This run uses the IHP SG13G2 PDK with a modified .lib file. The gates' delay, capacitance and power values were changed, so the results differ from those of the original IHP SG13G2. The other PDK files (.lef, .gds, wire RC) are unchanged.

$ cat src/rtl/vss_partition_flow_pkg.sv
// Shared definitions for the VSS partition-flow TDM receiver.
// Optional parity slot support is selected by VSS_PARTITION_FLOW_RX_PARITY_EN.
package vss_partition_flow_pkg;

  typedef enum logic [1:0] {
    HUNT   = 2'd0,
    CHECK  = 2'd1,
    LOCKED = 2'd2
  } rx_state_t;

  localparam logic [7:0] SYNC_PATTERN_DEFAULT = 8'hA5;

  // Slots per frame: the sync slot, the data slots and, when enabled, a parity slot.
  function automatic int frame_len(input int num_slots);
`ifdef VSS_PARTITION_FLOW_RX_PARITY_EN
    return num_slots + 2;
`else
    return num_slots + 1;
`endif
  endfunction

endpackage

$ cat src/rtl/vss_partition_flow_rx_slot_ctr.sv
// Frame slot counter: cleared while hunting, loaded with 1 on the first sync
// hit, otherwise free-running and wrapping F-1 -> 0.
module vss_partition_flow_rx_slot_ctr #(
  parameter int NUM_SLOTS = 4,
  parameter int F         = 5,
  parameter int CW        = 3
) (
  input  logic          fastclk,
  input  logic          reset,
  input  logic          clear,
  input  logic          load1,
  output logic [CW-1:0] slot,
  output logic          sync_slot,
  output logic          last_data_slot
);

  localparam logic [CW-1:0] SLOT_ZERO = {CW{1'b0}};
  localparam logic [CW-1:0] SLOT_ONE  = CW'(1);
  localparam logic [CW-1:0] SLOT_LAST = CW'(F - 1);
  localparam logic [CW-1:0] SLOT_DATA_LAST = CW'(NUM_SLOTS);

  // Slot position within the frame; clear wins over load1, load1 over advance.
  always_ff @(posedge fastclk) begin
    if (reset) begin
      slot <= SLOT_ZERO;
    end else if (clear) begin
      slot <= SLOT_ZERO;
    end else if (load1) begin
      slot <= SLOT_ONE;
    end else if (slot == SLOT_LAST) begin
      slot <= SLOT_ZERO;
    end else begin
      slot <= slot + SLOT_ONE;
    end
  end

  assign sync_slot      = (slot == SLOT_ZERO);
  assign last_data_slot = (slot == SLOT_DATA_LAST);

endmodule

$ cat src/rtl/vss_partition_flow_tdm_rx_align.sv
// Self-aligning framed TDM receiver: hunts for the sync slot, confirms lock,
// demultiplexes data slots into a shadow frame and publishes it atomically
// once the closing sync matches. A frame that follows a missed sync is
// dropped even if its closing sync is good.
// Optional parity slot: define VSS_PARTITION_FLOW_RX_PARITY_EN.
module vss_partition_flow_tdm_rx_align
  import vss_partition_flow_pkg::*;
#(
  parameter int               WIDTH        = 8,
  parameter int               NUM_SLOTS    = 4,
  parameter logic [WIDTH-1:0] SYNC_PATTERN = WIDTH'(SYNC_PATTERN_DEFAULT),
  parameter int               LOCK_CONFIRM = 2,
  parameter int               LOSS_THRESH  = 3
) (
  input  logic                       fastclk,
  input  logic                       reset,
  input  logic [WIDTH-1:0]           in,
  output logic [NUM_SLOTS*WIDTH-1:0] out_data,
  output logic                       frame_valid,
  output logic                       locked,
  output logic                       sync_miss
`ifdef VSS_PARTITION_FLOW_RX_PARITY_EN
  ,
  output logic                       parity_err
`endif
);

  localparam int F   = frame_len(NUM_SLOTS);
  localparam int CW  = $clog2(F);
  localparam int CFW = $clog2(LOCK_CONFIRM + 1);
  localparam int MW  = $clog2(LOSS_THRESH + 1);

  localparam logic [CFW-1:0] CONFIRM_LAST = CFW'(LOCK_CONFIRM - 1);
  localparam logic [CFW-1:0] CONFIRM_ONE  = CFW'(1);
  localparam logic [MW-1:0]  MISS_LAST    = MW'(LOSS_THRESH - 1);
  localparam logic [MW-1:0]  MISS_ONE     = MW'(1);

  rx_state_t                  state_r;
  rx_state_t                  state_nxt_s;
  logic [CW-1:0]              slot_s;
  logic                       sync_slot_s;
  logic                       last_data_slot_s;
  logic                       slot_clear_s;
  logic                       slot_load1_s;
  logic [CFW-1:0]             confirm_r;
  logic [MW-1:0]              miss_r;
  logic [NUM_SLOTS*WIDTH-1:0] shadow_r;
  logic                       frame_ok_r;
  logic                       frame_full_r;
  logic                       sync_match_s;
  logic                       in_frame_s;
  logic                       sync_check_s;
  logic                       sync_good_s;
  logic                       sync_bad_s;
  logic                       lock_point_s;
  logic                       parity_ok_s;
  logic                       publish_s;

  assign sync_match_s = (in == SYNC_PATTERN);

  vss_partition_flow_rx_slot_ctr #(
    .NUM_SLOTS (NUM_SLOTS),
    .F         (F),
    .CW        (CW)
  ) u_slot_ctr (
    .fastclk        (fastclk),
    .reset          (reset),
    .clear          (slot_clear_s),
    .load1          (slot_load1_s),
    .slot           (slot_s),
    .sync_slot      (sync_slot_s),
    .last_data_slot (last_data_slot_s)
  );

`ifdef VSS_PARTITION_FLOW_RX_PARITY_EN
  localparam logic [CW-1:0] PARITY_SLOT = CW'(F - 1);

  logic [WIDTH-1:0] parity_r;

  // XOR of every data slot of a captured frame.
  function automatic logic [WIDTH-1:0] frame_parity(input logic [NUM_SLOTS*WIDTH-1:0] frame);
    logic [WIDTH-1:0] acc;
    acc = {WIDTH{1'b0}};
    for (int k = 0; k < NUM_SLOTS; k++) begin
      acc = acc ^ frame[k*WIDTH +: WIDTH];
    end
    return acc;
  endfunction

  assign parity_ok_s = (parity_r == frame_parity(shadow_r));

  // Capture the received parity slot and flag good-sync frames whose parity disagrees.
  always_ff @(posedge fastclk) begin
    if (reset) begin
      parity_r   <= {WIDTH{1'b0}};
      parity_err <= 1'b0;
    end else begin
      if (in_frame_s && (slot_s == PARITY_SLOT)) begin
        parity_r <= in;
      end
      parity_err <= sync_good_s && frame_full_r && !parity_ok_s;
    end
  end
`else
  assign parity_ok_s = 1'b1;
`endif

  // FSM state register.
  always_ff @(posedge fastclk) begin
    if (reset) begin
      state_r <= HUNT;
    end else begin
      state_r <= state_nxt_s;
    end
  end

  // FSM next state and slot counter control.
  always_comb begin
    state_nxt_s  = state_r;
    slot_clear_s = 1'b0;
    slot_load1_s = 1'b0;
    case (state_r)
      HUNT: begin
        if (sync_match_s) begin
          state_nxt_s  = CHECK;
          slot_load1_s = 1'b1;
        end else begin
          slot_clear_s = 1'b1;
        end
      end
      CHECK: begin
        if (sync_slot_s && !sync_match_s) begin
          state_nxt_s  = HUNT;
          slot_clear_s = 1'b1;
        end else if (sync_slot_s && (confirm_r == CONFIRM_LAST)) begin
          state_nxt_s = LOCKED;
        end else begin
          state_nxt_s = CHECK;
        end
      end
      LOCKED: begin
        if (sync_slot_s && !sync_match_s && (miss_r == MISS_LAST)) begin
          state_nxt_s  = HUNT;
          slot_clear_s = 1'b1;
        end else begin
          state_nxt_s = LOCKED;
        end
      end
      default: begin
        state_nxt_s  = HUNT;
        slot_clear_s = 1'b1;
      end
    endcase
  end

  // FSM outputs: sync-slot classification and the publish decision.
  always_comb begin
    in_frame_s   = (state_r == CHECK) || (state_r == LOCKED);
    sync_check_s = in_frame_s && sync_slot_s;
    sync_good_s  = sync_check_s && sync_match_s;
    sync_bad_s   = sync_check_s && !sync_match_s;
    lock_point_s = (state_r == CHECK) && sync_good_s && (confirm_r == CONFIRM_LAST);
    if (((state_r == LOCKED) && sync_good_s) || lock_point_s) begin
      publish_s = frame_full_r && parity_ok_s;
    end else begin
      publish_s = 1'b0;
    end
  end

  // Confirm and miss counters.
  always_ff @(posedge fastclk) begin
    if (reset) begin
      confirm_r <= {CFW{1'b0}};
      miss_r    <= {MW{1'b0}};
    end else begin
      if (state_r == HUNT) begin
        confirm_r <= {CFW{1'b0}};
      end else if ((state_r == CHECK) && sync_good_s) begin
        confirm_r <= confirm_r + CONFIRM_ONE;
      end
      if ((state_r != LOCKED) || sync_good_s) begin
        miss_r <= {MW{1'b0}};
      end else if (sync_bad_s) begin
        miss_r <= (miss_r == MISS_LAST) ? {MW{1'b0}} : (miss_r + MISS_ONE);
      end
    end
  end

  // Shadow frame capture and tracking of whether it opened with a good sync.
  always_ff @(posedge fastclk) begin
    if (reset) begin
      shadow_r     <= {(NUM_SLOTS*WIDTH){1'b0}};
      frame_ok_r   <= 1'b0;
      frame_full_r <= 1'b0;
    end else begin
      for (int k = 0; k < NUM_SLOTS; k++) begin
        if (in_frame_s && (slot_s == CW'(k + 1))) begin
          shadow_r[k*WIDTH +: WIDTH] <= in;
        end
      end
      if (state_r == HUNT) begin
        frame_ok_r <= sync_match_s;
      end else if (sync_check_s) begin
        frame_ok_r <= sync_match_s;
      end
      if ((state_r == HUNT) || sync_check_s) begin
        frame_full_r <= 1'b0;
      end else if (last_data_slot_s) begin
        frame_full_r <= frame_ok_r;
      end
    end
  end

  // Registered outputs.
  always_ff @(posedge fastclk) begin
    if (reset) begin
      out_data    <= {(NUM_SLOTS*WIDTH){1'b0}};
      frame_valid <= 1'b0;
      locked      <= 1'b0;
      sync_miss   <= 1'b0;
    end else begin
      if (publish_s) begin
        out_data <= shadow_r;
      end
      frame_valid <= publish_s;
      locked      <= (state_nxt_s == LOCKED);
      sync_miss   <= sync_bad_s;
    end
  end

endmodule
$ cat config.mk
export PLATFORM = ihp-sg13g2
export DESIGN_NAME = vss_partition_flow_tdm_rx_align
export DESIGN_NICKNAME = d
export VERILOG_FILES = /design/src/rtl/vss_partition_flow_pkg.sv /design/src/rtl/vss_partition_flow_rx_slot_ctr.sv /design/src/rtl/vss_partition_flow_tdm_rx_align.sv
export SDC_FILE = /design/constraint.sdc
export NUM_CORES = 1
export LEC_CHECK = 0
export BUFFER_PORTS_ARGS = -buffer_cell sg13g2_buf_1
export CAP_MARGIN = 20
export CORE_MARGIN = 22
export CORE_UTILIZATION = 50
export DETAILED_ROUTE_END_ITERATION = 8
export LIB_FILES = /design/modified/sg13g2_stdcell_typ_1p20V_25C.lib
export PLACE_DENSITY = 0.72
export SYNTH_ARGS = -nofsm -noshare
export SYNTH_HDL_FRONTEND = slang
export SYNTH_SLANG_ARGS = --single-unit
$ cat constraint.sdc
create_clock -name fastclk -period 3.4 [get_ports fastclk]
set_input_delay 0 -clock fastclk [delete_from_list [all_inputs] [get_ports fastclk]]
set_output_delay 0 -clock fastclk [all_outputs]
set_load 0.005 [all_outputs]
$ cat ihp-sg13g2_excerpts/config.mk
# Some lines of ihp-sg13g2/config.mk
# The design's config.mk overrides what is set with ?=.
export DONT_USE_CELLS += \
sg13g2_lgcp_1 \
sg13g2_sighold \
sg13g2_slgcp_1 \
sg13g2_dfrbp_2
export MIN_ROUTING_LAYER    ?= Metal2
export MAX_ROUTING_LAYER    ?= Metal5
$ cat ihp-sg13g2_excerpts/tech.lef
# Some lines of ihp-sg13g2/lef/sg13g2_tech.lef
LAYER Metal2
  TYPE ROUTING ;
  DIRECTION VERTICAL ;
  PITCH 0.48 ;
  WIDTH 0.20 ;
END Metal2
LAYER Metal3
  TYPE ROUTING ;
  DIRECTION HORIZONTAL ;
  PITCH 0.42 ;
  WIDTH 0.20 ;
END Metal3
LAYER Metal4
  TYPE ROUTING ;
  DIRECTION VERTICAL ;
  PITCH 0.48 ;
  WIDTH 0.20 ;
END Metal4
LAYER Metal5
  TYPE ROUTING ;
  DIRECTION HORIZONTAL ;
  PITCH 0.42 ;
  WIDTH 0.20 ;
END Metal5
# Some lines of ihp-sg13g2/lef/sg13g2_stdcell.lef
SITE CoreSite
  CLASS CORE ;
  SIZE 0.48 BY 3.78 ;
END CoreSite
$ cat ihp-sg13g2_excerpts/setRC.tcl
# Some lines of ihp-sg13g2/setRC.tcl
# Resistance in kohm and capacitance in pF, per um of wire. Final timing uses extracted values instead.
set_layer_rc -layer Metal2 -resistance 2.53519E-03 -capacitance 1.69121E-04
set_layer_rc -layer Metal3 -resistance 1.54329E-03 -capacitance 1.82832E-04
set_layer_rc -layer Metal4 -resistance 6.31424E-04 -capacitance 1.66454E-04
set_layer_rc -layer Metal5 -resistance 6.84051E-04 -capacitance 8.57431E-05
set_wire_rc -signal -resistance 2.07259E-03 -capacitance 1.73072E-04
set_wire_rc -clock -resistance 2.48603E-03 -capacitance 1.44812E-04
$ cat ihp-sg13g2_excerpts/modified/cells.lib
/* Modified .lib (not the original IHP SG13G2 values) */
/* An excerpt, not the whole library; the values are the modified ones that the flow read. Cells:
   for some kinds of gate, the type with the most instances after synthesis (run 1). Some cells of
   the worst setup path after synthesis (run 1) are included. Delay tables are given for some arcs
   of that path, cut to the rows and columns near its slews and loads. The other tables are samples,
   cut to their first index points. Everything else is left out. */
/* /design/modified/sg13g2_stdcell_typ_1p20V_25C.lib (modified) */
library (sg13g2_stdcell_typ_1p20V_25C) {
  delay_model : table_lookup;
  capacitive_load_unit (1,pf);
  leakage_power_unit : "1pW";
  time_unit : "1ns";
  voltage_unit : "1V";
  nom_voltage : 1.2;
  power_lut_template (POWER_7x7ds1) {
    variable_1 : input_transition_time;
    variable_2 : total_output_net_capacitance;
  }
  lu_table_template (TIMING_DELAY_7x7ds1) {
    variable_1 : input_net_transition;
    variable_2 : total_output_net_capacitance;
  }
  power_lut_template (passive_POWER_7x1ds1) {
    variable_1 : input_transition_time;
  }
  cell (sg13g2_a21oi_1) {
    area : 9.072;
    cell_leakage_power : 182.018;
    pin (Y) {
      direction : "output";
      function : "!((A1*A2)+B1)";
      timing () {
        related_pin : "A2";
        timing_sense : negative_unate;
        timing_type : combinational;
        cell_fall (TIMING_DELAY_7x7ds1) {
          index_1 ("0.0186, 0.0966");
          index_2 ("0.001, 0.0234");
          values ( \
            "0.0690877, 0.218424", \
            "0.11459, 0.277421" \
          );
        }
      }
      internal_power () {
        related_pin : "B1";
        rise_power (POWER_7x7ds1) {
          index_1 ("0.0186, 0.0966");
          index_2 ("0.001, 0.0234, 0.039");
          values ( \
            "0.00271188, 0.00325296, 0.00320304", \
            "0.00264, 0.00295201, 0.00301009" \
          );
        }
      }
    }
    pin (A1) {
      direction : "input";
      capacitance : 0.00247141;
      rise_capacitance : 0.00244845;
      fall_capacitance : 0.00249437;
    }
    pin (A2) {
      direction : "input";
      capacitance : 0.00250058;
      rise_capacitance : 0.00253857;
      fall_capacitance : 0.00246259;
    }
    pin (B1) {
      direction : "input";
      capacitance : 0.0023602;
      rise_capacitance : 0.00241802;
      fall_capacitance : 0.00230239;
    }
  }
  cell (sg13g2_and4_1) {
    area : 14.5152;
    cell_leakage_power : 195.963;
    pin (X) {
      direction : "output";
      function : "(A*B*C*D)";
      timing () {
        related_pin : "A";
        timing_sense : positive_unate;
        timing_type : combinational;
        cell_rise (TIMING_DELAY_7x7ds1) {
          index_1 ("0.0186, 0.0966");
          index_2 ("0.001, 0.0234, 0.039");
          values ( \
            "0.144504, 0.249745, 0.307617", \
            "0.182702, 0.288815, 0.346583" \
          );
        }
      }
    }
    pin (A) {
      direction : "input";
      capacitance : 0.00196691;
      rise_capacitance : 0.00195581;
      fall_capacitance : 0.00197801;
    }
    pin (B) {
      direction : "input";
      capacitance : 0.00207151;
      rise_capacitance : 0.00210012;
      fall_capacitance : 0.00204289;
    }
    pin (C) {
      direction : "input";
      capacitance : 0.00206769;
      rise_capacitance : 0.00210403;
      fall_capacitance : 0.00203135;
    }
    pin (D) {
      direction : "input";
      capacitance : 0.00207429;
      rise_capacitance : 0.00211847;
      fall_capacitance : 0.00203011;
    }
  }
  cell (sg13g2_buf_1) {
    area : 7.2576;
    cell_leakage_power : 233.872;
    pin (X) {
      direction : "output";
      function : "A";
    }
    pin (A) {
      direction : "input";
      capacitance : 0.00176544;
      rise_capacitance : 0.00178833;
      fall_capacitance : 0.00174256;
    }
  }
  cell (sg13g2_buf_2) {
    area : 9.072;
    pin (X) {
      direction : "output";
      function : "A";
      timing () {
        related_pin : "A";
        timing_sense : positive_unate;
        timing_type : combinational;
        cell_rise (TIMING_DELAY_7x7ds1) {
          index_1 ("0.3294, 0.6408");
          index_2 ("0.001, 0.0468");
          values ( \
            "0.19863, 0.298632", \
            "0.261218, 0.374074" \
          );
        }
      }
    }
    pin (A) {
      direction : "input";
      capacitance : 0.00204302;
      rise_capacitance : 0.00207714;
      fall_capacitance : 0.00200891;
    }
  }
  cell (sg13g2_dfrbpq_1) {
    area : 48.9888;
    cell_leakage_power : 689.197;
    pin (Q) {
      direction : "output";
      function : "IQ";
      timing () {
        related_pin : "CLK";
        timing_sense : non_unate;
        timing_type : rising_edge;
        cell_rise (TIMING_DELAY_7x7ds1) {
          index_1 ("0.0186, 0.0966, 0.174");
          index_2 ("0.001, 0.0234");
          values ( \
            "0.162564, 0.230418", \
            "0.201638, 0.27009", \
            "0.228334, 0.29666" \
          );
        }
      }
    }
    pin (CLK) {
      direction : "input";
      capacitance : 0.00268659;
      rise_capacitance : 0.00288027;
      fall_capacitance : 0.00246063;
      internal_power () {
        rise_power (passive_POWER_7x1ds1) {
          index_1 ("0.0186, 0.0966, 0.174");
          values ( \
            "0.0162388, 0.0156709, 0.0157097" \
          );
        }
      }
    }
    pin (D) {
      direction : "input";
      capacitance : 0.00137703;
      rise_capacitance : 0.00136724;
      fall_capacitance : 0.00138683;
    }
    pin (RESET_B) {
      direction : "input";
      capacitance : 0.00493406;
      rise_capacitance : 0.00494369;
      fall_capacitance : 0.00492603;
    }
    ff (IQ,IQN) {
      clear : "RESET_B'";
      clocked_on : "CLK";
      next_state : "D";
    }
  }
  cell (sg13g2_inv_1) {
    area : 5.4432;
    cell_leakage_power : 97.0249;
    pin (Y) {
      direction : "output";
      function : "!(A)";
      timing () {
        related_pin : "A";
        timing_sense : negative_unate;
        timing_type : combinational;
        cell_rise (TIMING_DELAY_7x7ds1) {
          index_1 ("0.0186, 0.0966, 0.174");
          index_2 ("0.001, 0.0234, 0.039");
          values ( \
            "0.0329035, 0.135835, 0.205019", \
            "0.0637334, 0.203806, 0.275747", \
            "0.0791349, 0.257648, 0.337979" \
          );
        }
      }
    }
    pin (A) {
      direction : "input";
      capacitance : 0.00203589;
      rise_capacitance : 0.00207263;
      fall_capacitance : 0.00199915;
    }
  }
  cell (sg13g2_mux2_1) {
    area : 18.144;
    cell_leakage_power : 339.948;
    pin (X) {
      direction : "output";
      function : "(!S*A0)+(S*A1)";
      timing () {
        related_pin : "A0";
        timing_sense : positive_unate;
        timing_type : combinational;
        cell_rise (TIMING_DELAY_7x7ds1) {
          index_1 ("0.0186, 0.0966, 0.174");
          index_2 ("0.001, 0.0234, 0.039");
          values ( \
            "0.131419, 0.248891, 0.322731", \
            "0.190493, 0.30852, 0.38252", \
            "0.230693, 0.350205, 0.424443" \
          );
        }
      }
    }
    pin (A0) {
      direction : "input";
      capacitance : 0.0025303;
      rise_capacitance : 0.00256894;
      fall_capacitance : 0.00249165;
    }
    pin (A1) {
      direction : "input";
      capacitance : 0.002625;
      rise_capacitance : 0.00266348;
      fall_capacitance : 0.00258651;
    }
    pin (S) {
      direction : "input";
      capacitance : 0.00459578;
      rise_capacitance : 0.0046379;
      fall_capacitance : 0.00455367;
    }
  }
  cell (sg13g2_nand2_1) {
    area : 7.2576;
    cell_leakage_power : 110.494;
    pin (Y) {
      direction : "output";
      function : "!(A*B)";
      internal_power () {
        related_pin : "B";
        rise_power (POWER_7x7ds1) {
          index_1 ("0.0186, 0.0966, 0.174");
          index_2 ("0.001, 0.0234");
          values ( \
            "0.00224424, 0.00241398", \
            "0.00206872, 0.00225736", \
            "0.00220257, 0.00218641" \
          );
        }
      }
    }
    pin (A) {
      direction : "input";
      capacitance : 0.00236646;
      rise_capacitance : 0.00240066;
      fall_capacitance : 0.00233226;
    }
    pin (B) {
      direction : "input";
      capacitance : 0.00244206;
      rise_capacitance : 0.00253874;
      fall_capacitance : 0.00234536;
    }
  }
  cell (sg13g2_nand2b_1) {
    area : 9.072;
    pin (Y) {
      direction : "output";
      function : "!(!A_N*B)";
      timing () {
        related_pin : "A_N";
        timing_sense : positive_unate;
        timing_type : combinational;
        cell_rise (TIMING_DELAY_7x7ds1) {
          index_1 ("0.0186, 0.0966");
          index_2 ("0.001, 0.0234, 0.039");
          values ( \
            "0.0796975, 0.179871, 0.246459", \
            "0.130725, 0.231772, 0.298645" \
          );
        }
      }
    }
    pin (A_N) {
      direction : "input";
      capacitance : 0.00183859;
      rise_capacitance : 0.00186312;
      fall_capacitance : 0.00181405;
    }
    pin (B) {
      direction : "input";
      capacitance : 0.0024808;
      rise_capacitance : 0.00257784;
      fall_capacitance : 0.00238377;
    }
  }
  cell (sg13g2_nor3_1) {
    area : 9.072;
    cell_leakage_power : 225.349;
    pin (Y) {
      direction : "output";
      function : "!(A+B+C)";
    }
    pin (A) {
      direction : "input";
      capacitance : 0.00273999;
      rise_capacitance : 0.00270282;
      fall_capacitance : 0.00277716;
    }
    pin (B) {
      direction : "input";
      capacitance : 0.00275026;
      rise_capacitance : 0.00274151;
      fall_capacitance : 0.00275901;
    }
    pin (C) {
      direction : "input";
      capacitance : 0.00263787;
      rise_capacitance : 0.00270832;
      fall_capacitance : 0.00256742;
    }
  }
  cell (sg13g2_nor4_2) {
    area : 21.7728;
    pin (Y) {
      direction : "output";
      function : "!(A+B+C+D)";
      timing () {
        related_pin : "D";
        timing_sense : negative_unate;
        timing_type : combinational;
        cell_rise (TIMING_DELAY_7x7ds1) {
          index_1 ("0.174, 0.3294");
          index_2 ("0.001, 0.0468");
          values ( \
            "0.197335, 0.74246", \
            "0.244583, 0.851237" \
          );
        }
      }
    }
    pin (A) {
      direction : "input";
      capacitance : 0.00524058;
      rise_capacitance : 0.00518004;
      fall_capacitance : 0.00530111;
    }
    pin (B) {
      direction : "input";
      capacitance : 0.00520262;
      rise_capacitance : 0.00518683;
      fall_capacitance : 0.00521839;
    }
    pin (C) {
      direction : "input";
      capacitance : 0.00516157;
      rise_capacitance : 0.00518714;
      fall_capacitance : 0.00513601;
    }
    pin (D) {
      direction : "input";
      capacitance : 0.00503591;
      rise_capacitance : 0.005204;
      fall_capacitance : 0.00486783;
    }
  }
  cell (sg13g2_o21ai_1) {
    area : 9.072;
    cell_leakage_power : 153.234;
    pin (Y) {
      direction : "output";
      function : "!((A1+A2)*B1)";
      timing () {
        related_pin : "A1";
        timing_sense : negative_unate;
        timing_type : combinational;
        cell_rise (TIMING_DELAY_7x7ds1) {
          index_1 ("0.0186, 0.0966");
          index_2 ("0.001, 0.0234");
          values ( \
            "0.106946, 0.357803", \
            "0.152557, 0.409651" \
          );
        }
      }
    }
    pin (A1) {
      direction : "input";
      capacitance : 0.00269724;
      rise_capacitance : 0.00277134;
      fall_capacitance : 0.00262314;
    }
    pin (A2) {
      direction : "input";
      capacitance : 0.00267248;
      rise_capacitance : 0.00282203;
      fall_capacitance : 0.00252293;
    }
    pin (B1) {
      direction : "input";
      capacitance : 0.0025677;
      rise_capacitance : 0.0026397;
      fall_capacitance : 0.00249571;
    }
  }
  cell (sg13g2_or3_1) {
    area : 12.7008;
    cell_leakage_power : 140.211;
    pin (X) {
      direction : "output";
      function : "(A+B+C)";
      timing () {
        related_pin : "A";
        timing_sense : positive_unate;
        timing_type : combinational;
        cell_rise (TIMING_DELAY_7x7ds1) {
          index_1 ("0.0186, 0.0966");
          index_2 ("0.001, 0.0234, 0.039");
          values ( \
            "0.0703665, 0.144095, 0.191739", \
            "0.114932, 0.18909, 0.23669" \
          );
        }
      }
    }
    pin (A) {
      direction : "input";
      capacitance : 0.00241263;
      rise_capacitance : 0.00242247;
      fall_capacitance : 0.0024028;
    }
    pin (B) {
      direction : "input";
      capacitance : 0.0023507;
      rise_capacitance : 0.00238487;
      fall_capacitance : 0.00231652;
    }
    pin (C) {
      direction : "input";
      capacitance : 0.00223486;
      rise_capacitance : 0.00232443;
      fall_capacitance : 0.00214531;
    }
  }
  cell (sg13g2_tiehi) {
    area : 7.2576;
    cell_leakage_power : 109.164;
    pin (L_HI) {
      direction : "output";
      function : "1";
    }
  }
  cell (sg13g2_xnor2_1) {
    area : 14.5152;
    cell_leakage_power : 301.889;
    pin (Y) {
      direction : "output";
      function : "!(A^B)";
      timing () {
        related_pin : "A";
        timing_sense : non_unate;
        timing_type : combinational;
        cell_fall (TIMING_DELAY_7x7ds1) {
          index_1 ("0.0186, 0.0966");
          index_2 ("0.001, 0.0234");
          values ( \
            "0.0712136, 0.211246", \
            "0.11342, 0.265384" \
          );
        }
      }
    }
    pin (A) {
      direction : "input";
      capacitance : 0.00432878;
      rise_capacitance : 0.00435433;
      fall_capacitance : 0.00430322;
    }
    pin (B) {
      direction : "input";
      capacitance : 0.003918;
      rise_capacitance : 0.0039344;
      fall_capacitance : 0.0039016;
    }
  }
}
Results with the modified .lib:
# Cells and area after synthesis (run 1), for the excerpt's cell types
# synth_cells_by_type
cell	n	total_area_um2
nand2_1	101	733.0
dfrbpq_1	77	3772.1
a21oi_1	74	671.3
nand2b_1	39	353.8
buf_1	12	87.1
nor3_1	7	63.5
inv_1	6	32.7
buf_2	4	36.3
o21ai_1	4	36.3
nor4_2	3	65.3
mux2_1	2	36.3
and4_1	1	14.5
xnor2_1	1	14.5
or3_1	1	12.7
tiehi	1	7.3
types not in the excerpt (14)	40	509.8
all cells	373	6446.5

# Cell delays on the worst setup path before layout (run 1)
# Ideal clock, no wire load.
# synth_path_start
path_kind	register -> register
launch_clk_at_ns	0.0000
# synth_arcs
cell	pins	edges	input_slew_ns	load_pF	cell_delay_ns
dfrbpq_1	CLK -> Q	rise -> rise	0.0000	0.0128	0.1890
buf_4	A -> X	rise -> rise	0.0650	0.0270	0.1522
xnor2_1	A -> Y	rise -> fall	0.0590	0.0220	0.2300
nor4_2	D -> Y	fall -> rise	0.2142	0.0133	0.3597
buf_2	A -> X	rise -> rise	0.3624	0.0240	0.2562
nand2b_1	A_N -> Y	rise -> rise	0.0911	0.0025	0.1340
a21oi_1	A2 -> Y	rise -> fall	0.0403	0.0014	0.0844
# synth_path_end
t_arrival_ns	1.4056
required_time_ns	3.2584
setup_slack_ns	1.8528

Results with the modified .lib:
==> summary.txt, run 1 <==
Status
  – Outcome: complete, but fails checks
  – Violated checks: fanout limit

Synth
  – Post-synthesis xor/xnor area fraction: 0.450%
  – Simple-gate portion of the synthesized area: 22.9%
  – Seq/Total Area, Yosys: 58.5%
  – Mux share of post-synthesis cell area: 0.563%
  – Avg Cell Area, Syn: 17.3 um^2
  – Seq cells post-synth: 77
  – Ys Warns: 1
  – Unique masters post-synth: 29
  – Cell Area, Synth: 6450 um^2
  – Largest family of logic cells by synthesized area: simple AND/OR/NAND/NOR gates
  – Ys flop type: dfrbpq_1
  – Cell count after synthesis: 373
  – Fraction of the mapped netlist area in compound gates: 12.1%

Pwr
  – Cell internal pwr: 2.52 mW
  – Total power per unit cell area: 351 nW/um^2
  – Max VDD drop: 7.78 mV
  – Psw: 237 uW
  – Clk pwr share: 33.4%
  – Sw frac: 8.60%
  – Sequential power share: 65.0%
  – Leakage power: 574 nW
  – Comb pwr share: 1.5%

Floorplan
  – Starting Density: 51.9%
  – Die W: 158 um
  – Well-Tap Cells: 0
  – Rows: 29
  – Core area: 12,400 um^2
  – Io pins: 45
  – Chip height: 158 um
  – Die area: 24,800 um^2

Timing
  – Final Critical Period: 2270 ps
  – Worst slew pin tran: 481 ps
  – Final WS setup: 1130 ps
  – Max-fanout violation count: 1
  – Fmax: 440 MHz
  – Final Skew: 3.70 ps
  – Period utilization: 66.8%
  – RSZ-0062 raised after global routing: no
  – Final Setup Violations: 0
  – Final hold violations: 0
  – Total Neg Setup Slack: 0 ps
  – Slew HR: 80.8%
  – Slew Limit Fails: 0

Clock network
  – CTS tree: done
  – Worst skew pair latency: 410 ps
  – # resized after CTS: 0
  – # H-tree levels: 4
  – CTS root buf: buf_4
  – Clock slew at reported path FFs: 40 ps
  – Clock buffer depth: 2
  – CTS buffer count: 17
  – CTS Sinks: 77

Critical path
  – Setup crit end kind: register
  – Slowest Stage Delay on Critical Path: 540 ps
  – Worst Path Required: 3670 ps
  – Startpoint Class: primary input
  – CP bufs+invs: 4
  – Most used cell, CP: buf_1
  – Worst path slowest cell: nand4_1
  – CP top delay family: simple AND/OR/NAND/NOR gates
  – Worst-path cell chain: dlygate4sd3_1 > buf_1 > nand2b_1 > nor4_2 > nand4_1 > buf_1 > buf_1 > nand2_1 > a21oi_1
  – Worst path arrival time: 2550 ps
  – Crit Path Max Fanout: 7
  – Worst setup path category: in2reg

Final layout
  – Commonest non-fill, non-tap cell in the layout: nand2_1
  – Antenna cells: 0
  – Syn-to-layout area delta: 21.9%
  – Commonest non-fill, non-tap cells in the layout: 101 x nand2_1, 81 x buf_1, 77 x dfrbpq_1, 77 x tiehi, 74 x a21oi_1
  – Share of layout cells above drive strength 1: 5.08%
  – Final net count: 541

Route
  – Drt drc: 0
  – Drt initial violations: 173
  – DR vias: 2,860
  – Routed WL: 11.1 mm
  – Post-DRT Antenna Nets: 0
  – Vias per std cell: 5.38
  – Drt pass-1 iters: 4
  – DR WL/cell: 20.9 um

GRT
  – Total gr overflow: 0
  – Initial antenna violation count: 0
  – Largest net degree at the start of global routing: 17
  – Global Route Usage Sum: 6.47%
  – Vias in the first global route: 2,797
  – First-pass GRT wire length: 17.7 mm

Placement
  – Post-DP HPWL: 8.41 mm
  – PortBufs: 44
  – GPL Wtd Cong: 0.501
  – Setup WS pre-CTS: 1200 ps

Worst hold path
  – Worst Hold Class: in2reg

Flow run
  – Max-Cap Viols: 0
==> power groups by stage <==
stage | sequential [mW] | combinational, mW | clock [mW]
after global placement | 1.82 | 0.0289 | 0
after CTS | 1.79 | 0.0401 | 0.936
after detailed placement | 1.82 | 0.0294 | 0
after floorplan | 1.82 | 0.0176 | 0
final | 1.79 | 0.0421 | 0.923
after global routing | 1.79 | 0.0466 | 0.976
==> Yosys cell counts, types with 4 or more instances <==
| cell | n | area share (%) |
|---|---|---|
| nand4_1 | 4 | 0.68 |
| buf_2 | 4 | 0.56 |
| inv_1 | 6 | 0.51 |
| buf_4 | 8 | 1.8 |
| nor3_1 | 7 | 0.99 |
| nor2_1 | 6 | 0.68 |
| nand2_1 | 101 | 11 |
| dfrbpq_1 | 77 | 59 |
| buf_1 | 12 | 1.4 |
| a21oi_1 | 74 | 10 |
| o21ai_1 | 4 | 0.56 |
| nand2b_1 | 39 | 5.5 |
==> metrics by stage <==
stage          instances  cell area [um^2]  utilization, %  hold slack [ps]  power [mW]
2_1_floorplan        449              7000               -              151        1.84
3_3_place_gp         503              7280            58.6              190        1.85
3_5_place_dp         503              7280            58.6              197        1.85
4_1_cts              532              7860            63.3              239        2.77
5_1_grt              532              7860            63.3              235        2.81
6_report             532              7860            63.3              247        2.76
==> metal layers <==
layer / up-vias / GRT usage, % / routed length, um
Metal5: - / 0 / 0
Metal4: 0 / 0 / 267
Metal3: 63 / 9.81 / 4740
Metal2: 1259 / 16.9 / 6120
Metal1: 1538 / - / -
==> worst paths after layout <==
| kind | from | end | slack, ps | cells past startpoint |
|---|---|---|---|---|
| max | in[1] | out_data[2] | 1130 | 9 |
| min | reset | out_data[25] | 250 | 3 |
| max reg2reg | state_r[0] | out_data[2] | 1200 | 7 |
| min reg2reg | out_data[19] | out_data[19] | 350 | 2 |
==> worst min-delay path: cells and delay by family <==
| kind | cells | cell delay [ps] |
|---|---|---|
| buffers and inverters | 2 | 550 |
| AO/OA/AOI/OAI | 1 | 60 |
==> logic make-up (layout without fill, tap and decap cells) <==
kind of cell,Yosys count,after routing
flip-flops,77,77
XOR/XNOR,2,2
buffers and inverters,33,116
AND/OR/NAND/NOR,174,174
multiplexers,2,2
AO/OA/AOI/OAI,84,84
other,1,77
==> cell type report <==
| cell class | instances | area [um^2] |
|---|---|---|
| Fill cell | 653 | 4560 |
| Sequential cell | 77 | 3770 |
| Multi-Input combinational cell | 262 | 2320 |
| Timing Repair Buffer | 90 | 735 |
| Tie cell | 77 | 559 |
| Clock buffer | 20 | 435 |
| Inverter | 6 | 32.7 |
==> registers in the layout, summed over array words and instances (netlist names) <==
signal	cells
frame_ok_r	1
miss_r	2
state_r	2
u_slot_ctr.slot	3
sync_miss	1
frame_valid	1
frame_full_r	1
shadow_r	32
out_data	32
confirm_r	2
==> repair_timing <==
item                      4_1_cts  5_1_grt
setup buffers                   0        0
hold buffers                    9        0
hold endpoints to repair       33        0
Power figures use the tool's default switching activity.
==> run 2: changes to the inputs <==
--- a/config.mk
+++ b/config.mk
@@ -5,6 +5,7 @@
 export SDC_FILE = /design/constraint.sdc
 export NUM_CORES = 1
 export LEC_CHECK = 0
+export ABC_AREA = 1
 export BUFFER_PORTS_ARGS = -buffer_cell sg13g2_buf_1
 export CAP_MARGIN = 20
 export CORE_MARGIN = 22
==> constraint.sdc (replaced) <==
create_clock -name fastclk -period 2.34 [get_ports fastclk]
set_input_delay 0 -clock fastclk [delete_from_list [all_inputs] [get_ports fastclk]]
set_output_delay 0 -clock fastclk [all_outputs]
set_load 0.005 [all_outputs]
Results with the modified .lib:
==> run 2 against run 1 <==
Against the previous run:
- the run still ends with fanout limit unresolved
- total power up 45%
- non-clock buffer count down 4
- wire length up 3.0%
- hold slack worse by 210 ps
- combinational power up 51%
- synthesized cell count up 14%
- register-to-register slack worse by 970 ps
- first-iteration DRC count down 27%
- cell count up 9.6%
- critical path type is now reg2reg
==> summary.txt, run 2 <==
Worst hold path
  – Worst Hold Class: in2reg
  – Hold path start: in[6]

Critical path
  – R2R depth: 8 (+1)
  – Critical Path Sink: out_data[8]
  – Worst Path Required: 2600 ps (-1070 ps)
  – Crit Path Max Fanout: 7 (unchanged)
  – Startpoint Class: register
  – Worst setup path category: reg2reg
  – Reg2reg start: u_slot_ctr.slot[2]
  – Setup crit start: u_slot_ctr.slot[2]
  – Worst path arrival time: 2370 ps (-180 ps)
  – Worst R2R Setup Slack: 230 ps (-970 ps)
  – Setup crit end kind: register
  – R2R Path End: out_data[8]

Clock network
  – CTS tree: done
  – # H-tree levels: 4 (unchanged)
  – Clock buffer depth: 2 (unchanged)
  – Clock slew at reported path FFs: 40 ps (about the same)
  – CTS Sinks: 77 (unchanged)
  – CTS root buf: buf_4
  – Worst skew pair latency: 400 ps (about the same)
  – CTS buffer count: 17 (unchanged)
  – Setup repair bufs after CTS: 0 (unchanged)

Timing
  – Total Neg Setup Slack: 0 ps (unchanged)
  – Final hold violations: 0 (unchanged)
  – Slew HR: 77.0% (-3.8 points)
  – RSZ-0062 raised after global routing: no
  – Max-fanout violation count: 1 (unchanged)
  – Fmax: 474 MHz
  – Final Critical Period: 2110 ps
  – Worst slew pin tran: 577 ps (+95.7 ps)
  – Final Setup Violations: 0 (unchanged)
  – Period utilization: 90.1%
  – Slew Limit Fails: 0 (unchanged)
  – Final Skew: 6.39 ps (+2.69 ps)
  – Minimum hold slack: 32.3 ps (-215 ps)

Floorplan
  – Die W: 162 um (+2.8%)
  – Die area: 26,200 um^2 (+5.6%)
  – Chip height: 162 um (+2.8%)
  – Well-Tap Cells: 0 (unchanged)
  – Io pins: 45 (unchanged)
  – Rows: 31 (+6.9%)
  – Core area: 13,800 um^2 (+11%)
  – Starting Density: 50.5% (-1.5 points)

Placement
  – GPL Wtd Cong: 0.507 (+1.2%)
  – Area after DPL: 7750 um^2 (+6.5%)
  – PortBufs: 44 (unchanged)
  – Post-DP HPWL: 8.94 mm (+6.2%)
  – DP Cell Count: 561 (+12%)

Synth
  – Cell count after synthesis: 427 (+14%)
  – Avg Cell Area, Syn: 16.3 um^2 (-5.8%)
  – Seq cells post-synth: 77 (unchanged)
  – Post-synth top cells: 77 x dfrbpq_1, 60 x a21oi_1, 60 x inv_1
  – Unique masters post-synth: 25 (-14%)
  – Seq/Total Area, Yosys: 54.3% (-4.3 points)
  – Area contributors post-synth: dfrbpq_1 54%, a21oi_1 7.8%, nand3_1 4.8%
  – Cell Area, Synth: 6950 um^2 (+7.9%)
  – Ys Warns: 1 (unchanged)
  – Most frequent cell after synthesis: dfrbpq_1
  – Share of Yosys cell area claimed by the top area cell type: 54.3% (-4.3 points)
  – Ys flop type: dfrbpq_1
  – Synth area leader: dfrbpq_1

Final layout
  – Final core utilization: 59.6% (-3.7 points)
  – Antenna cells: 0 (unchanged)
  – Final net count: 592 (+9.4%)
  – Final non-filler cell area: 8210 um^2 (+4.5%)
  – Commonest non-fill, non-tap cell in the layout: buf_1
  – Commonest non-fill, non-tap cells in the layout: 84 x buf_1, 77 x dfrbpq_1, 77 x tiehi, 60 x inv_1, 60 x a21oi_1
  – Syn-to-layout area delta: 18.1%
  – Post-Layout Cell Count: 583 (+9.6%)
  – Share of layout cells above drive strength 1: 12.7% (+7.6 points)
  – Largest regs: out_data x32, shadow_r x32, u_slot_ctr.slot x3

GRT
  – Largest net degree at the start of global routing: 17 (unchanged)
  – Metal4 Usage GRT: 0% (unchanged)
  – First-pass GRT wire length: 18.5 mm (+4.5%)
  – Initial antenna violation count: 0 (unchanged)
  – Busiest grt layer: Metal2
  – Grt Metal3 use: 10.1% (+0.31 points)
  – Total gr overflow: 0 (unchanged)
  – Global Route Usage Sum: 6.20% (-0.28 points)
  – Vias in the first global route: 3,176 (+14%)
  – GRT Metal2 Usage: 15.3% (-1.7 points)

Pwr
  – Total power per unit cell area: 488 nW/um^2 (+39%)
  – Leakage power: 698 nW (+21%)
  – Max VDD drop: 4.92 mV (-37%)

Status
  – Violated checks: fanout limit
  – Outcome: complete, but fails checks

Route
  – Vias per std cell: 5.24 (-2.6%)
  – Drt initial violations: 127 (-27%)
  – DR vias: 3,053 (+6.7%)
  – Routed WL: 11.5 mm (+3.0%)
  – Drt pass-1 iters: 4 (unchanged)
  – Post-DRT Antenna Nets: 0 (unchanged)
  – Drt drc: 0 (unchanged)
  – DR WL/cell: 19.7 um (-6.0%)

Flow run
  – Max-Cap Viols: 0 (unchanged)
-- run 2: cell count changes after synthesis, sizes merged, moves of 3 or more --
| cell | previous run | this run |
|---|---|---|
| inv | 6 | 60 |
| nor2 | 6 | 49 |
| nand2 | 101 | 52 |
| nand3 | 1 | 37 |
| a21oi | 74 | 71 |
| nand2b | 40 | 2 |
| nor3 | 10 | 0 |
| o21ai | 4 | 37 |
-- run 2: worst max-delay path, stage by stage (launching register included) --
cell and delay (ps):
dfrbpq_1 250, or3_1 240, nor2_1 200, nand3_1 280
nand2_2 220, buf_1 220, buf_1 230, a21oi_1 180
nor2_2 150
-- run 2: layer usage --
layer | vias to the layer above | wire [um]
Metal5 | - | 0
Metal4 | 0 | 197
Metal3 | 36 | 5160
Metal2 | 1337 | 6100
Metal1 | 1680 | -
-- run 2: cell type report --
| cell class | instances | area (um^2) |
|---|---|---|
| inverters | 60 | 327 |
| tie cells | 77 | 559 |
| multi-input cells | 263 | 2480 |
| repair buffers | 86 | 642 |
| clock buffers | 20 | 435 |
| fillers | 740 | 5570 |
| flip-flops and latches | 77 | 3770 |
-- run 2: worst min-delay path by stage --
| stage | endpoint | depth (start not counted) |
|---|---|---|
| detailed placement | sync_miss | 1 |
| CTS | shadow_r[22] | 3 |
| global route | shadow_r[6] | 3 |
| floorplan | state_r[1] | 1 |
| global placement | frame_valid | 1 |
| finish | shadow_r[6] | 3 |
-- run 2: where the power goes --
part | switching [mW] | internal [mW]
registers | 0.0000347 | 2.61
logic | 0.0421 | 0.0212
clock network | 0.311 | 1.03
total | 0.353 | 3.66
-- run 2: timing repair --
item / 4_1_cts / 5_1_grt
gates resized for setup: 0 / 0
endpoints found under the hold margin: 6 / 0
hold buffers: 2 / 0
endpoints found under the setup margin: 0 / 0
-- run 2: cell families (layout without fill, tap and decap cells) --
group                     count (synthesis)  count (layout)  share of synthesized area (%)
DFF                                      77              77                           54.3
xor gates and xnor gates                  2               2                          0.418
other                                     1              77                          0.104
and+or+nand+nor                         151             151                           19.9
AOI/OAI and AO/OA                       110             110                           15.3
buffers and inverters                    86             166                           9.99
-- run 2: through the flow --
stage | total power, mW | setup WS (ps)
6_report | 4.01 | 231
3_3_place_gp | 2.70 | 399
4_1_cts | 4.03 | 231
5_1_grt | 4.09 | 1.95
2_1_floorplan | 2.68 | 700
3_5_place_dp | 2.70 | 269
==> run 3: changes to the inputs <==
--- a/config.mk
+++ b/config.mk
@@ -6,13 +6,14 @@
 export NUM_CORES = 1
 export LEC_CHECK = 0
 export ABC_AREA = 1
-export BUFFER_PORTS_ARGS = -buffer_cell sg13g2_buf_1
 export CAP_MARGIN = 20
 export CORE_MARGIN = 22
 export CORE_UTILIZATION = 50
 export DETAILED_ROUTE_END_ITERATION = 8
+export DONT_BUFFER_PORTS = 1
 export LIB_FILES = /design/modified/sg13g2_stdcell_typ_1p20V_25C.lib
-export PLACE_DENSITY = 0.72
+export PLACE_DENSITY = 0.68
+export RECOVER_POWER = 25
 export SYNTH_ARGS = -nofsm -noshare
 export SYNTH_HDL_FRONTEND = slang
 export SYNTH_SLANG_ARGS = --single-unit
Results with the modified .lib:
==> run 3 against run 2 <==
Against the previous run:
- utilization is 1.1 points lower
- setup slack worse by 35 ps
- die area stayed put
- the run still ends with fanout limit unresolved
- wire length shrank 0.64%
- global-route usage shrank 0.11 points
- fmax down 1.6%
- sequential cell count unchanged
- total power grew 0.19%
- clock power about the same
- register-to-register slack got worse by 30 ps
- non-clock buffer count shrank 30
==> summary.txt, run 3 (synthesized netlist as in run 2, its figures left out) <==
GRT
  – Largest net degree at the start of global routing: 17 (unchanged)
  – Global Route Usage Sum: 6.09% (-0.11 points)
  – Initial antenna violation count: 0 (unchanged)
  – Vias in the first global route: 3,007 (-5.3%)
  – First-pass GRT wire length: 18.2 mm (-1.4%)
  – Total gr overflow: 0 (unchanged)

Route
  – Drt pass-1 iters: 4 (unchanged)
  – Vias per std cell: 5.34 (+2.0%)
  – WL Metal3: 5.14 mm (-0.31%)
  – Drt initial violations: 113 (-11%)
  – Post-DRT Antenna Nets: 0 (unchanged)
  – Top Metal Used: Metal4
  – Wl on Metal2: 6.02 mm (-1.3%)
  – DR vias: 2,953 (-3.3%)
  – Drt drc: 0 (unchanged)
  – Routed WL: 11.4 mm (-0.64%)
  – Metal4 routed WL: 221 um (+12%)
  – DR WL/cell: 20.6 um (+4.8%)

Floorplan
  – Rows: 31 (unchanged)
  – Well-Tap Cells: 0 (unchanged)
  – Die W: 162 um (unchanged)
  – Io pins: 45 (unchanged)
  – Chip height: 162 um (unchanged)
  – Die area: 26,200 um^2 (unchanged)
  – Starting Density: 50.5% (unchanged)
  – Core area: 13,800 um^2 (unchanged)

Pwr
  – Cell internal pwr: 3.66 mW (+0.24%)
  – Sequential power share: 64.9% (about the same)
  – Comb pwr share: 1.7% (about the same)
  – Max VDD drop: 7.01 mV (+43%)
  – Leakage power: 707 nW (+1.3%)
  – Total power per unit cell area: 498 nW/um^2 (+2.0%)
  – Psw: 352 uW (-0.29%)
  – Sw frac: 8.76% (-0.043 points)
  – Clk pwr share: 33.4% (about the same)

Clock network
  – Worst skew pair latency: 410 ps (about the same)
  – Clock buffer depth: 2 (unchanged)
  – CTS Sinks: 77 (unchanged)
  – CTS tree: done
  – CTS root buf: buf_4
  – # H-tree levels: 4 (unchanged)
  – CTS buffer count: 17 (unchanged)
  – # resized after CTS: 0 (unchanged)
  – Clock slew at reported path FFs: 40 ps (about the same)

Final layout
  – Share of layout cells above drive strength 1: 14.3% (+1.6 points)
  – Largest regs: out_data x32, shadow_r x32, u_slot_ctr.slot x3
  – Final core utilization: 58.6% (-1.1 points)
  – Final net count: 562 (-5.1%)
  – Syn-to-layout area delta: 16.0%
  – Antenna cells: 0 (unchanged)
  – Commonest non-fill, non-tap cells in the layout: 77 x dfrbpq_1, 77 x tiehi, 60 x inv_1, 60 x a21oi_1, 42 x buf_1

Timing
  – Final Critical Period: 2140 ps (+34.7 ps)
  – Final hold violations: 0 (unchanged)
  – Period utilization: 91.6% (+1.5 points)
  – Worst slew pin tran: 637 ps (+60.4 ps)
  – Final WS setup: 196 ps (-34.7 ps)
  – Slew HR: 74.6% (-2.4 points)
  – Final Setup Violations: 0 (unchanged)
  – Final Skew: 6.70 ps (+0.306 ps)
  – Max-fanout violation count: 1 (unchanged)
  – Fmax: 467 MHz (-1.6%)
  – Slew Limit Fails: 0 (unchanged)
  – Minimum hold slack: 65.5 ps (+33.2 ps)

Flow run
  – Max-Cap Viols: 0 (unchanged)

Status
  – Outcome: complete, but fails checks
  – Violated checks: fanout limit

Critical path
  – Worst setup path category: reg2reg
  – Reg2reg start: u_slot_ctr.slot[2]
  – Startpoint Class: register
  – Setup crit start: u_slot_ctr.slot[2]
  – Setup crit end kind: register
  – Worst R2R Setup Slack: 200 ps (-30 ps)
  – Worst Path Required: 2610 ps (about the same)
  – Crit Path Max Fanout: 8 (+1)
  – Worst path arrival time: 2410 ps (+40 ps)

Placement
  – Post-DP HPWL: 8.79 mm (-1.6%)
  – PortBufs: 0 (-100%)
  – Setup WS pre-CTS: 247 ps (-21.3 ps)
  – GPL Wtd Cong: 0.499 (-1.5%)

Worst hold path
  – Worst Hold Class: in2reg
  – Hold path start: in[3]
[run 3: cell types whose count changed in the layout (fill, tap and decap cells not counted), sizes merged]
cell / before / now
buf: 104 / 67
dlygate4sd3: 2 / 9
[run 3: cell type report]
type                            instances  area, um^2
Fill cell                             772        5710
Sequential cell                        77        3770
Multi-Input combinational cell        263        2480
Tie cell                               77         559
Timing Repair Buffer                   56         497
Clock buffer                           20         435
Inverter                               60         327
[run 3: repair_timing]
| action | CTS | global route |
|---|---|---|
| hold endpoints to repair | 44 | 0 |
| hold buffers | 9 | 0 |
| setup buffers | 0 | 4 |
| setup endpoints to repair | 0 | 5 |
[run 3: worst paths after layout]
| check | endpoint | cells after the start |
|---|---|---|
| worst min register to register | frame_full_r | 2 |
| worst min-delay path | frame_ok_r | 5 |
| worst max-delay path | out_data[7] | 9 |
| worst max register to register | out_data[7] | 9 |
[run 3: power by group through the flow]
| stage | combinational [mW] | clock (mW) | sequential (mW) |
|---|---|---|---|
| after detailed placement | 0.0516 | 0 | 2.64 |
| after global routing | 0.0789 | 1.41 | 2.60 |
| after global placement | 0.0514 | 0 | 2.64 |
| after floorplan | 0.0419 | 0 | 2.64 |
| after CTS | 0.0685 | 1.36 | 2.61 |
| final | 0.0702 | 1.34 | 2.61 |
[run 3: critical path, stage by stage, from the launching register on]
cell and delay (ps):
dfrbpq_1 250, or3_1 230, nor2_1 170, nand3_1 280, nand2_2 150, buf_2 180, buf_1 180, buf_1 230
a21oi_1 190, nor2_2 140
[run 3: metal layers]
metal   up-vias  global-route usage, %
Metal5        -                      0
Metal4        0                  0.105
Metal3       39                   9.81
Metal2     1293                   15.1
Metal1     1621                      -
[run 3: stage by stage]
step	instances	setup TNS (ps)	power [mW]	instance area, um^2
2_1_floorplan	503	0	2.68	7500
3_3_place_gp	520	0	2.69	7460
3_5_place_dp	520	0	2.69	7460
4_1_cts	549	0	4.04	8040
5_1_grt	553	-36.8	4.09	8070
6_report	553	0	4.02	8070
